`src/rtl/scaler_h_step_ctrl.sv`:
```
// Horizontal scaler configuration controller: computes the 4.12 scale step
// with a sequential restoring divider, applies it on the next frame boundary
// and checks output line lengths against the active output width.
module scaler_h_step_ctrl #(
  parameter int unsigned W_WIDTH    = 12,
  parameter int unsigned FRAC_BITS  = 12,
  parameter int unsigned STEP_WIDTH = 16
) (
  input  logic                  clk,
  input  logic                  rst,
  input  logic [W_WIDTH-1:0]    cfg_in_w,
  input  logic [W_WIDTH-1:0]    cfg_out_w,
  input  logic                  cfg_wr,
  output logic                  cfg_busy,
  output logic                  cfg_err,
  input  logic                  vs_i,
  input  logic                  de_mon,
  input  logic                  hs_mon,
  output logic [STEP_WIDTH-1:0] scale_step,
  output logic                  step_upd,
  output logic                  line_err
);

  localparam int unsigned DIV_W  = W_WIDTH + FRAC_BITS;
  localparam int unsigned ITER_W = $clog2(DIV_W);
  localparam int unsigned CNT_W  = W_WIDTH + 1;

  localparam logic [STEP_WIDTH-1:0] STEP_ONE = STEP_WIDTH'(1) << FRAC_BITS;
  localparam logic [STEP_WIDTH-1:0] STEP_MAX = {STEP_WIDTH{1'b1}};
  localparam logic [CNT_W-1:0]      CNT_MAX  = {CNT_W{1'b1}};

  typedef enum logic [1:0] {
    ST_IDLE = 2'd0,
    ST_DIV  = 2'd1,
    ST_PEND = 2'd2
  } state_e;

  state_e                state_q, state_d;
  logic [W_WIDTH-1:0]    out_w_q, out_w_d;
  logic [DIV_W-1:0]      dq_q, dq_d;
  logic [W_WIDTH-1:0]    rem_q, rem_d;
  logic [ITER_W-1:0]     iter_q, iter_d;
  logic [STEP_WIDTH-1:0] result_q, result_d;
  logic [STEP_WIDTH-1:0] step_q, step_d;
  logic [W_WIDTH-1:0]    act_w_q, act_w_d;
  logic                  busy_q, busy_d;
  logic                  err_q, err_d;
  logic                  upd_q, upd_d;
  logic                  vs_d_q, vs_d_d;
  logic                  hs_d_q, hs_d_d;
  logic [CNT_W-1:0]      cnt_q, cnt_d;
  logic                  lerr_q, lerr_d;

  logic [W_WIDTH:0]      rem_sh;
  logic [W_WIDTH:0]      rem_sub;
  logic                  q_bit;
  logic [DIV_W-1:0]      quo_next;
  logic [W_WIDTH-1:0]    rem_next;
  logic                  vs_rise;
  logic                  hs_rise;

  // One restoring-division step: dividend bits shift out of dq while quotient bits shift in
  always_comb begin
    rem_sh   = {rem_q, dq_q[DIV_W-1]};
    rem_sub  = rem_sh - {1'b0, out_w_q};
    q_bit    = (rem_sh >= {1'b0, out_w_q});
    quo_next = {dq_q[DIV_W-2:0], q_bit};
    rem_next = q_bit ? rem_sub[W_WIDTH-1:0] : rem_sh[W_WIDTH-1:0];
    vs_rise  = vs_i & ~vs_d_q;
    hs_rise  = hs_mon & ~hs_d_q;
  end

  // Configuration FSM: capture, divide, hold until frame boundary
  always_comb begin
    state_d  = state_q;
    out_w_d  = out_w_q;
    dq_d     = dq_q;
    rem_d    = rem_q;
    iter_d   = iter_q;
    result_d = result_q;
    step_d   = step_q;
    act_w_d  = act_w_q;
    busy_d   = busy_q;
    err_d    = err_q;
    upd_d    = 1'b0;
    case (state_q)
      ST_IDLE: begin
        if (cfg_wr) begin
          out_w_d = cfg_out_w;
          dq_d    = {cfg_in_w, {FRAC_BITS{1'b0}}};
          rem_d   = '0;
          iter_d  = '0;
          if (cfg_out_w == '0) begin
            err_d = 1'b1;
          end else begin
            err_d   = 1'b0;
            busy_d  = 1'b1;
            state_d = ST_DIV;
          end
        end
      end
      ST_DIV: begin
        dq_d   = quo_next;
        rem_d  = rem_next;
        iter_d = iter_q + ITER_W'(1);
        if (iter_q == ITER_W'(DIV_W - 1)) begin
          state_d = ST_PEND;
          if (quo_next > DIV_W'(STEP_MAX)) begin
            result_d = STEP_MAX;
            err_d    = 1'b1;
          end else if (quo_next == '0) begin
            result_d = STEP_WIDTH'(1);
            err_d    = 1'b1;
          end else begin
            result_d = quo_next[STEP_WIDTH-1:0];
          end
        end
      end
      ST_PEND: begin
        if (vs_rise) begin
          step_d  = result_q;
          act_w_d = out_w_q;
          upd_d   = 1'b1;
          busy_d  = 1'b0;
          state_d = ST_IDLE;
        end
      end
      default: state_d = ST_IDLE;
    endcase
  end

  // Line-length monitor: count de per line, compare on hs rise outside vsync
  always_comb begin
    vs_d_d = vs_i;
    hs_d_d = hs_mon;
    cnt_d  = cnt_q;
    lerr_d = 1'b0;
    if (vs_i) begin
      cnt_d = '0;
    end else if (hs_rise) begin
      if ((cnt_q != '0) && (act_w_q != '0) && (cnt_q != {1'b0, act_w_q})) begin
        lerr_d = 1'b1;
      end
      cnt_d = CNT_W'(de_mon);
    end else if (de_mon && (cnt_q != CNT_MAX)) begin
      cnt_d = cnt_q + CNT_W'(1);
    end
  end

  // State and datapath registers with synchronous reset
  always_ff @(posedge clk) begin
    if (rst) begin
      state_q  <= ST_IDLE;
      out_w_q  <= '0;
      dq_q     <= '0;
      rem_q    <= '0;
      iter_q   <= '0;
      result_q <= STEP_ONE;
      step_q   <= STEP_ONE;
      act_w_q  <= '0;
      busy_q   <= 1'b0;
      err_q    <= 1'b0;
      upd_q    <= 1'b0;
      vs_d_q   <= 1'b0;
      hs_d_q   <= 1'b0;
      cnt_q    <= '0;
      lerr_q   <= 1'b0;
    end else begin
      state_q  <= state_d;
      out_w_q  <= out_w_d;
      dq_q     <= dq_d;
      rem_q    <= rem_d;
      iter_q   <= iter_d;
      result_q <= result_d;
      step_q   <= step_d;
      act_w_q  <= act_w_d;
      busy_q   <= busy_d;
      err_q    <= err_d;
      upd_q    <= upd_d;
      vs_d_q   <= vs_d_d;
      hs_d_q   <= hs_d_d;
      cnt_q    <= cnt_d;
      lerr_q   <= lerr_d;
    end
  end

  assign cfg_busy   = busy_q;
  assign cfg_err    = err_q;
  assign scale_step = step_q;
  assign step_upd   = upd_q;
  assign line_err   = lerr_q;

endmodule

```
`config.mk`:
```
export PLATFORM = asap7
export DESIGN_NAME = scaler_h_step_ctrl
export DESIGN_NICKNAME = d
export VERILOG_FILES = /design/src/rtl/scaler_h_step_ctrl.sv
export SDC_FILE = /design/constraint.sdc
export NUM_CORES = 1
export LEC_CHECK = 0
export BUFFER_PORTS_ARGS = -buffer_cell BUFx4_ASAP7_75t_R
export CORE_ASPECT_RATIO = 1.5
export CORE_MARGIN = 1.5
export CORE_UTILIZATION = 55
export CORNER = TC
export DETAILED_ROUTE_END_ITERATION = 12
export PLACE_DENSITY = 0.79
export SKIP_CTS_REPAIR_TIMING = 1
export SLEW_MARGIN = 20
export SYNTH_ARGS = -nofsm -noshare
export SYNTH_HDL_FRONTEND = slang
export SYNTH_SLANG_ARGS = --single-unit
```
`constraint.sdc`:
```
# times in ps, capacitances in fF
create_clock -name clk -period 323 [get_ports clk]
set_input_delay 48.45 -clock clk [delete_from_list [all_inputs] [get_ports clk]]
set_output_delay 48.45 -clock clk [all_outputs]
set_load 2 [all_outputs]
```
==> flow_metrics.py, run 1 <==
metrics = {
    "power_and_ir_drop": {
        "comb_power_share_pct": 19.1,
        "p_clk_share_pct": 42.3,
        "p_int_mw": 0.889,
        "power.share.sequential_pct": 38.6,
        "peakVddDrop_mv": 5.76,
        "power_density_nw_per_um2": 11700,
        "switching_share_pct": 26.3,
        "p_total_mw": 1.21,
        "leakage_nw": 102,
        "switchingPower_mw": 0.318,
    },
    "synthesis": {
        "synth_top_area_share_pct": 40.2,
        "yosys-top-cells-area": "DFFHQNx1 40%, OA211x2 8.3%, NAND2x1 7.3%",
        "yosysTopAreaCell": "DFFHQNx1",
        "syn_inst": 628,
        "syn_area_um2": 85.6,
        "ys_seq_elements": 118,
        "syn-num-nets": 659,
        "synth_most_common_cell": "DFFHQNx1",
        "avgSynthCellArea_um2": 0.136,
        "synthArstFlopShare_pct": 0,
        "synth_cell_types": 37,
        "yosys_warnings": 1,
        "synth_ff_type": "DFFHQNx1",
        "yosysSeqAreaShare_pct": 40.2,
        "synth_common_cells": "118 x DFFHQNx1, 76 x INVx1, 71 x NAND2x1, 61 x OA211x2, 37 x BUFx2",
    },
    "setup_path": {
        "end_kind": "register",
        "timing.rr.start": "out_w_q[0]$_SDFFE_PP0P_",
        "crit_fanout": 2,
        "critPathArrivalTime_ps": 414,
        "r2r_slack_ps": -22,
        "worstSetupStartpointType": "register",
        "worst_r2r_path_depth": 10,
        "crit_required_ps": 392,
        "path_class": "reg -> reg",
        "r2r-end": "rem_q[10]$_SDFFE_PP0P_",
    },
    "drt": {
        "drt-total-wl_mm": 1.71,
        "ant_nets": 0,
        "drt-wirelength-per-cell_um": 2.00,
        "vias": 6089,
        "remaining_drc_errors": 0,
        "drt-m2-wl_um": 588,
        "initialDrtViolationCount": 143,
        "wl_m4_um": 121,
        "via_per_inst": 7.14,
        "drt_pass1_iterations": 4,
        "m3_length_um": 939,
        "route.top_layer_used": "M5",
    },
    "placed_design": {
        "place_congestion": 0.539,
        "place_ws_ps": -19.4,
        "place.port_buffers": 49,
        "dpl_cell_area_um2": 96.4,
        "dp_hpwl_mm": 1.24,
    },
    "timing": {
        "report.final.hold_viol_count": 0,
        "slew_violations": 0,
        "tightestPinTransition_ps": 144,
        "slew_headroom_pct": 54.9,
        "finalClockSkew_ps": 5.61,
        "setup_ws_ps": -21.9,
        "setup_viol": 13,
        "rsz0062_at_grt": "true",
        "min_period_over_period_pct": 107,
        "period_minus_slack_ps": 345,
        "fmax_mhz": 2900,
        "setup_tns_ps": -150,
    },
    "cts": {
        "clk_pin_slew_worst_paths_ps": 16,
        "cts-root-buf": "BUFx4",
        "cts_max_path_buffers": 2,
        "clock_sinks": 118,
        "clock_latency_ps": 84,
        "tritoncts": "built",
        "numCtsBuffers": 17,
        "htreeDepth": 4,
    },
    "floorplan": {
        "die_area_um2": 241,
        "num_io_pins": 50,
        "die_w_um": 13.2,
        "chipHeight_um": 18.3,
        "core_um2": 153,
        "start_util_pct": 55.8,
        "num_rows": 56,
    },
    "final_layout": {
        "fillers": 714,
        "drive_gt1_share_pct": 43.7,
        "diodes": 0,
        "area_delta_synth_final_pct": 21.0,
        "layout.nets": 760,
        "stdcell_area_um2": 104,
    },
    "grt": {
        "gr-total-overflow": 0,
        "grt_pass1_vias": 5670,
        "grt_pass1_wl_mm": 2.72,
        "grt_util_all_layers_pct": 8.51,
        "grt_max_degree": 69,
    },
    "status": {
        "violations": "setup timing",
        "outcome": "finished, violations left",
    },
    "run": {
        "drv_cap": 0,
    },
    "hold_path": {
        "min_path_type": "in -> reg",
        "hold_end": "out_w_q[4]$_SDFFE_PP0P_",
        "hold_path_depth": 2,
        "hold_start": "cfg_out_w[4]",
    },
}
==> cells by family after synthesis <==
group           share of synthesized area [%]
compound gates                           24.7
buf+inv                                  7.61
fa+ha+maj                               0.852
simple gates                             19.6
xor+xnor                                 6.98
flops                                    40.2
==> worst max-delay path, cell delays in order, from the launching register on <==
cell	delay [ps]
DFFHQNx1	53
INVx1	15
AND2x2	23
FAx1	21
AO21x1	29
AO221x1	34
AO32x1	36
MAJx2	31
MAJx2	28
XOR2x2	32
OA211x2	25
==> metrics by stage <==
stage               hold WS, ps  cells  util, %
floorplan                  54.5    628        -
global placement           60.9    811     62.8
detailed placement         60.5    811     62.8
CTS                       -6.47    842     66.6
global route              0.788    853     67.5
finish                     5.55    853     67.5
==> cell usage in the layout (no fill, tap or decap), drive strengths merged, types with 3 or more instances in the layout <==
cell,synthesis,final
AND2,36,36
AND3,14,14
AND4,9,9
AND5,9,9
AO21,17,18
AO22,6,6
AO221,18,18
AO32,6,6
AOI21,6,6
AOI211,13,13
AOI221,3,3
BUF,41,141
DFFHQN,118,118
INV,76,85
MAJ,4,4
NAND2,71,71
NOR2,7,7
OA21,10,10
OA211,61,61
OA31,3,4
OAI21,7,7
OAI22,13,13
OR2,15,15
OR3,13,13
OR4,8,8
OR5,3,3
XNOR2,31,31
XOR2,6,6
==> sequential cells by signal, summed over array words and instances (netlist names), 2 cells and up <==
signal,count
dq_q,24
result_q,16
scale_step,16
cnt_q,13
act_w_q,12
out_w_q,12
rem_q,12
iter_q,5
state_q,2
==> power by group through the flow <==
stage                     Combinational [mW]  Clock [mW]  Sequential (mW)
after floorplan                        0.165           0            0.478
after global placement                 0.209           0            0.478
after detailed placement               0.212           0            0.478
after CTS                              0.213       0.513            0.465
after global routing                   0.239       0.526            0.465
final                                  0.231       0.510            0.465
==> metal layers <==
layer	global-route usage, %	up-vias
M3	19.0	299
M7	0	-
M4	2.51	57
M2	16.8	3333
M1	-	2400
M5	2.72	0
M6	0	0
==> final cells by class <==
class / instances / area (um2) / share of cell area [%]
Inverter: 76 / 3.34 / 3.22
Tap cell: 112 / 3.27 / 3.15
Multi-Input combinational cell: 395 / 45.2 / 43.7
Clock buffer: 20 / 4.45 / 4.29
Clock inverter: 11 / 1.43 / 1.38
Timing Repair Buffer: 121 / 11.4 / 11.1
Sequential cell: 118 / 34.4 / 33.2
==> how the worst max path moves through the flow <==
| stage | from | to | slack, ps | cells past startpoint |
|---|---|---|---|---|
| after CTS | rem_q[9]$_SDFFE_PP0P_ | cfg_err$_SDFFE_PP0P_ | -28 | 9 |
| after floorplan | out_w_q[0]$_SDFFE_PP0P_ | rem_q[10]$_SDFFE_PP0P_ | -17 | 10 |
| after global placement | out_w_q[0]$_SDFFE_PP0P_ | rem_q[10]$_SDFFE_PP0P_ | -16 | 10 |
| final | out_w_q[0]$_SDFFE_PP0P_ | rem_q[10]$_SDFFE_PP0P_ | -22 | 10 |
| after detailed placement | out_w_q[0]$_SDFFE_PP0P_ | rem_q[10]$_SDFFE_PP0P_ | -19 | 10 |
| after global routing | out_w_q[0]$_SDFFE_PP0P_ | rem_q[10]$_SDFFE_PP0P_ | -29 | 10 |
Note: power is estimated with default switching activity, not from simulation.
==> inputs of run 2 (changes only) <==
- ABC_AREA: unset -> 1
- CORE_ASPECT_RATIO: 1.5 -> unset
- PLACE_DENSITY: 0.79 -> 0.78
==> flow_metrics.py, run 2 <==
metrics = {
    "placed_design": {
        "place.port_buffers": 49,
        "place_inst": 949,
        "dpl_cell_area_um2": 105,
        "place_congestion": 0.589,
        "dp_hpwl_mm": 1.34,
        "place_ws_ps": 2.87,
    },
    "grt": {
        "grt_pass1_wl_mm": 2.97,
        "grt_pass1_vias": 6284,
        "gr-total-overflow": 0,
        "grt_util_all_layers_pct": 8.53,
        "grt_max_degree": 73,
    },
    "power_and_ir_drop": {
        "power_density_nw_per_um2": 12100,
        "leakage_nw": 111,
        "peakVddDrop_mv": 4.73,
    },
    "timing": {
        "report.final.hold_viol_count": 0,
        "min_period_over_period_pct": 96.2,
        "rsz0062_at_grt": "false",
        "setup_viol": 0,
        "period_minus_slack_ps": 311,
        "slew_headroom_pct": 63.2,
        "tightestPinTransition_ps": 118,
        "fmax_mhz": 3220,
        "setup_ws_ps": 12.3,
        "slew_violations": 0,
        "finalClockSkew_ps": 5.39,
    },
    "cts": {
        "clk_pin_slew_worst_paths_ps": 14,
        "numCtsBuffers": 17,
        "htreeDepth": 4,
        "tritoncts": "built",
        "clock_latency_ps": 84,
        "cts-root-buf": "BUFx4",
        "cts_max_path_buffers": 2,
        "clock_sinks": 118,
    },
    "hold_path": {
        "hold_end": "cnt_q[0]$_SDFFE_PP0P_",
        "min_path_type": "in -> reg",
        "hold_start": "rst",
        "hold_path_depth": 4,
    },
    "final_layout": {
        "utilization_pct": 63.3,
        "fin_cells": 988,
        "area_delta_synth_final_pct": 13.5,
        "stdcell_area_um2": 112,
        "drive_gt1_share_pct": 34.0,
        "mostFrequentLayoutCells": "131 x INVx1, 118 x DFFHQNx1, 90 x OA21x2",
        "regMostFlops": "dq_q",
        "layout.nets": 909,
        "largest_reg_flops": 24,
        "final_common_cell": "INVx1",
        "diodes": 0,
    },
    "floorplan": {
        "core_um2": 176,
        "chipHeight_um": 16.4,
        "die_area_um2": 268,
        "num_io_pins": 50,
        "start_util_pct": 55.8,
        "die_w_um": 16.4,
        "num_rows": 49,
    },
    "setup_path": {
        "r2r_slack_ps": 12,
        "worstSetupStartpointType": "register",
        "critPathArrivalTime_ps": 375,
        "timing.rr.start": "rem_q[5]$_SDFFE_PP0P_",
        "crit_required_ps": 388,
        "path_class": "reg -> reg",
        "worst_r2r_path_depth": 9,
        "end_kind": "register",
        "crit_fanout": 13,
        "r2r-end": "rem_q[10]$_SDFFE_PP0P_",
    },
    "drt": {
        "via_per_inst": 6.95,
        "initialDrtViolationCount": 143,
        "remaining_drc_errors": 0,
        "vias": 6867,
        "ant_nets": 0,
        "drt-total-wl_mm": 1.84,
        "drt_pass1_iterations": 4,
        "drt-wirelength-per-cell_um": 1.86,
    },
    "synthesis": {
        "synth_cell_types": 33,
        "syn_area_um2": 98.4,
        "synth-compound-area-share_pct": 29.8,
        "yosys-top-cells-area": "DFFHQNx1 35%, OA21x2 9.3%, AOI21x1 7.5%",
        "synth_xor_area_share_pct": 5.60,
        "syn-num-nets": 841,
        "syn_inst": 810,
        "synth_most_common_cell": "INVx1",
        "synth_common_cells": "132 x INVx1, 118 x DFFHQNx1, 90 x OA21x2, 66 x NAND2x1, 63 x AOI21x1",
        "synthAdderAreaFrac_pct": 0.207,
        "yosysTopAreaCell": "DFFHQNx1",
        "synth_ff_type": "DFFHQNx1",
        "ys_seq_elements": 118,
        "synth_top_area_share_pct": 35.0,
        "synth_comb_area_leader": "compound AO/OA/AOI/OAI gates",
        "yosys_warnings": 1,
        "avgSynthCellArea_um2": 0.121,
        "synth-simple-area-share_pct": 18.9,
        "synthArstFlopShare_pct": 0,
        "yosysSeqAreaShare_pct": 35.0,
    },
    "status": {
        "outcome": "completed",
    },
    "run": {
        "drv_cap": 0,
    },
}
run 2: critical path, stage by stage (launching register included):
cell	delay [ps]
DFFHQNx1	80
INVx1	30
NAND2x1	21
AOI21x1	22
AOI21x1	21
OAI21x1	21
NOR2x2	39
AOI21x1	26
OAI21x1	16
AOI21x1	13
run 2: worst max-delay path by stage:
stage                             from                endpoint  cells after the start
6_report         rem_q[5]$_SDFFE_PP0P_  rem_q[10]$_SDFFE_PP0P_                      9
5_1_grt          rem_q[5]$_SDFFE_PP0P_  rem_q[11]$_SDFFE_PP0P_                      9
4_1_cts        out_w_q[8]$_SDFFE_PP0P_  rem_q[11]$_SDFFE_PP0P_                     10
3_5_place_dp   out_w_q[8]$_SDFFE_PP0P_  rem_q[11]$_SDFFE_PP0P_                     10
3_3_place_gp     rem_q[7]$_SDFFE_PP0P_  rem_q[11]$_SDFFE_PP0P_                     11
2_1_floorplan  out_w_q[0]$_SDFFE_PP0P_   rem_q[8]$_SDFFE_PP0P_                     12
run 2: cell type report:
class | instances | area (um2)
clock buffer | 28 | 5.32
clock inverter | 3 | 0.248
fill | 871 | 64.7
inverter | 138 | 6.14
multi-input combinational | 508 | 53.6
sequential | 118 | 34.4
tap | 98 | 2.86
timing repair buffer | 95 | 9.10
run 2: layer usage:
layer	vias to the layer above	global-route usage, %	wire [um]
M3	300	17.1	906
M1	2771	-	-
M6	0	0	0
M5	0	2.03	36
M7	-	0	0
M4	45	2.87	161
M2	3751	19.6	730
run 2: cells by family (layout without fill, tap and decap cells):
family	after synthesis	after routing
compound gates	274	274
flops	118	118
xor+xnor	34	34
simple gates	199	199
buf+inv	184	264
fa+ha+maj	1	1
run 2: metrics by stage:
step | hold WS [ps] | setup TNS (ps) | total power, mW
floorplan | 51.6 | 0 | 0.788
global placement | 53.8 | 0 | 0.817
detailed placement | 53.7 | 0 | 0.821
CTS | -7.88 | -5.46 | 1.33
global route | 4.37 | 0 | 1.38
finish | 7.32 | 0 | 1.35
run 2: report_power, final:
group	leakage (nW)	internal, mW	switching (mW)
Sequential	26.0	0.458	0.0164
Combinational	76.7	0.151	0.205
Clock	8.11	0.338	0.180
==> inputs of run 3 (changes only) <==
- CORE_MARGIN: 1.5 -> unset
==> flow_metrics.py, run 3 (synthesis gave the netlist of run 2 again) <==
metrics = {
    "timing": {
        "setup_viol": 0,
        "slew_headroom_pct": 64.9,
        "holdWs_ps": 8.03,
        "rsz0062_at_grt": "false",
        "tightestPinTransition_ps": 112,
        "report.final.hold_viol_count": 0,
        "min_period_over_period_pct": 95.7,
        "period_minus_slack_ps": 309,
        "slew_violations": 0,
        "finalClockSkew_ps": 5.54,
        "fmax_mhz": 3230,
    },
    "cts": {
        "tritoncts": "built",
        "cts_max_path_buffers": 2,
        "clock_latency_ps": 84,
        "cts-root-buf": "BUFx4",
        "clk_pin_slew_worst_paths_ps": 15,
        "numCtsBuffers": 17,
        "clock_sinks": 118,
        "htreeDepth": 4,
    },
    "final_layout": {
        "largest_reg_flops": 24,
        "fillers": 892,
        "drive_gt1_share_pct": 34.4,
        "layout.nets": 913,
        "final_common_cell": "INVx1",
        "mostFrequentLayoutCells": "131 x INVx1, 118 x DFFHQNx1, 90 x OA21x2",
        "area_delta_synth_final_pct": 14.3,
        "diodes": 0,
        "regMostFlops": "dq_q",
    },
    "floorplan": {
        "die_area_um2": 236,
        "num_rows": 49,
        "chipHeight_um": 15.4,
        "die_w_um": 15.4,
        "start_util_pct": 55.8,
        "num_io_pins": 50,
        "core_um2": 176,
    },
    "drt": {
        "drt_pass1_iterations": 4,
        "via_per_inst": 6.82,
        "ant_nets": 0,
        "drt-total-wl_mm": 1.78,
        "initialDrtViolationCount": 158,
        "drt-wirelength-per-cell_um": 1.80,
        "remaining_drc_errors": 0,
        "vias": 6771,
    },
    "status": {
        "outcome": "completed",
    },
    "setup_path": {
        "end_kind": "register",
        "worstSetupStartpointType": "register",
        "r2r-end": "rem_q[11]$_SDFFE_PP0P_",
        "cp_cell_sequence": "XNOR2x1 -> BUFx3 -> AND2x2 -> AOI21x1 -> OAI21x1 -> NOR2x2 -> AOI21x1 -> OAI21x1 -> AOI21x1",
        "crit_family": "compound AO/OA/AOI/OAI gates",
        "worst_r2r_path_depth": 9,
        "timing.rr.start": "out_w_q[8]$_SDFFE_PP0P_",
        "crit_required_ps": 387,
        "crit_buf_inv": 1,
        "critPathMostFrequentCell": "AOI21x1",
        "crit_fanout": 13,
        "r2r_slack_ps": 14,
        "max_stage_delay_ps": 70,
        "critPathArrivalTime_ps": 374,
        "cpMaxStageDelayCell": "DFFHQNx1",
        "path_class": "reg -> reg",
    },
    "hold_path": {
        "min_path_type": "in -> reg",
        "hold_end": "cnt_q[0]$_SDFFE_PP0P_",
        "hold_start": "rst",
        "hold_path_depth": 4,
    },
    "grt": {
        "gr-total-overflow": 0,
        "grt_util_all_layers_pct": 9.80,
        "grt_max_degree": 73,
        "grt_pass1_vias": 6449,
        "grt_pass1_wl_mm": 2.95,
    },
    "run": {
        "drv_cap": 0,
    },
    "placed_design": {
        "place.port_buffers": 49,
        "dp_hpwl_mm": 1.35,
        "place_congestion": 0.608,
    },
    "power_and_ir_drop": {
        "leakage_nw": 112,
        "p_total_mw": 1.38,
        "power_density_nw_per_um2": 12300,
        "peakVddDrop_mv": 4.62,
    },
}
-- run 3: how the worst max path moves through the flow --
stage	startpoint	to	slack [ps]	cells after the start
finish	out_w_q[8]$_SDFFE_PP0P_	rem_q[11]$_SDFFE_PP0P_	14	9
global route	out_w_q[8]$_SDFFE_PP0P_	rem_q[11]$_SDFFE_PP0P_	0.8	9
CTS	rem_q[3]$_SDFFE_PP0P_	rem_q[7]$_SDFFE_PP0P_	-1	9
detailed placement	rem_q[7]$_SDFFE_PP0P_	rem_q[8]$_SDFFE_PP0P_	5	11
global placement	rem_q[7]$_SDFFE_PP0P_	rem_q[11]$_SDFFE_PP0P_	11	11
floorplan	out_w_q[0]$_SDFFE_PP0P_	rem_q[8]$_SDFFE_PP0P_	31	12
-- run 3: through the flow --
step                      util, %  cell area (um2)  cells  setup TNS [ps]  setup slack [ps]
after global placement       59.9              106    951               0              11.4
after global routing         63.7              112    993               0             0.765
after CTS                    63.2              112    983           -3.85             -1.49
final                        63.7              112    993               0              13.8
after floorplan                 -             98.4    810               0              31.5
after detailed placement     59.9              106    951               0              4.87
-- run 3: area by class of cell --
type	instances	area [um2]	area share [%]
Sequential cell	118	34.4	30.6
Timing Repair Buffer	99	9.45	8.40
Clock inverter	6	0.539	0.480
Inverter	138	6.14	5.46
Clock buffer	26	5.41	4.81
Tap cell	98	2.86	2.54
Multi-Input combinational cell	508	53.6	47.7
-- run 3: layer usage --
| layer | routed length, um | up-vias | global-route usage (%) | share of wire (%) |
|---|---|---|---|---|
| M1 | - | 2782 | - | - |
| M2 | 700 | 3606 | 22.3 | 39 |
| M3 | 868 | 330 | 19.4 | 49 |
| M4 | 171 | 50 | 3.27 | 9.6 |
| M5 | 42 | 3 | 2.64 | 2.4 |
| M6 | 1 | 0 | 0 | 0.056 |
| M7 | 0 | - | 0 | 0 |
-- run 3: worst reg2reg max path, stage delays in order, from the launching register on --
cell	delay [ps]
DFFHQNx1	70
XNOR2x1	37
BUFx3	29
AND2x2	23
AOI21x1	15
OAI21x1	21
NOR2x2	40
AOI21x1	28
OAI21x1	15
AOI21x1	13
-- run 3: report_power, final --
part	internal (mW)	leakage [nW]	switching, mW
Combinational	0.154	77.3	0.204
Sequential	0.458	26.0	0.0152
Clock	0.357	8.77	0.191
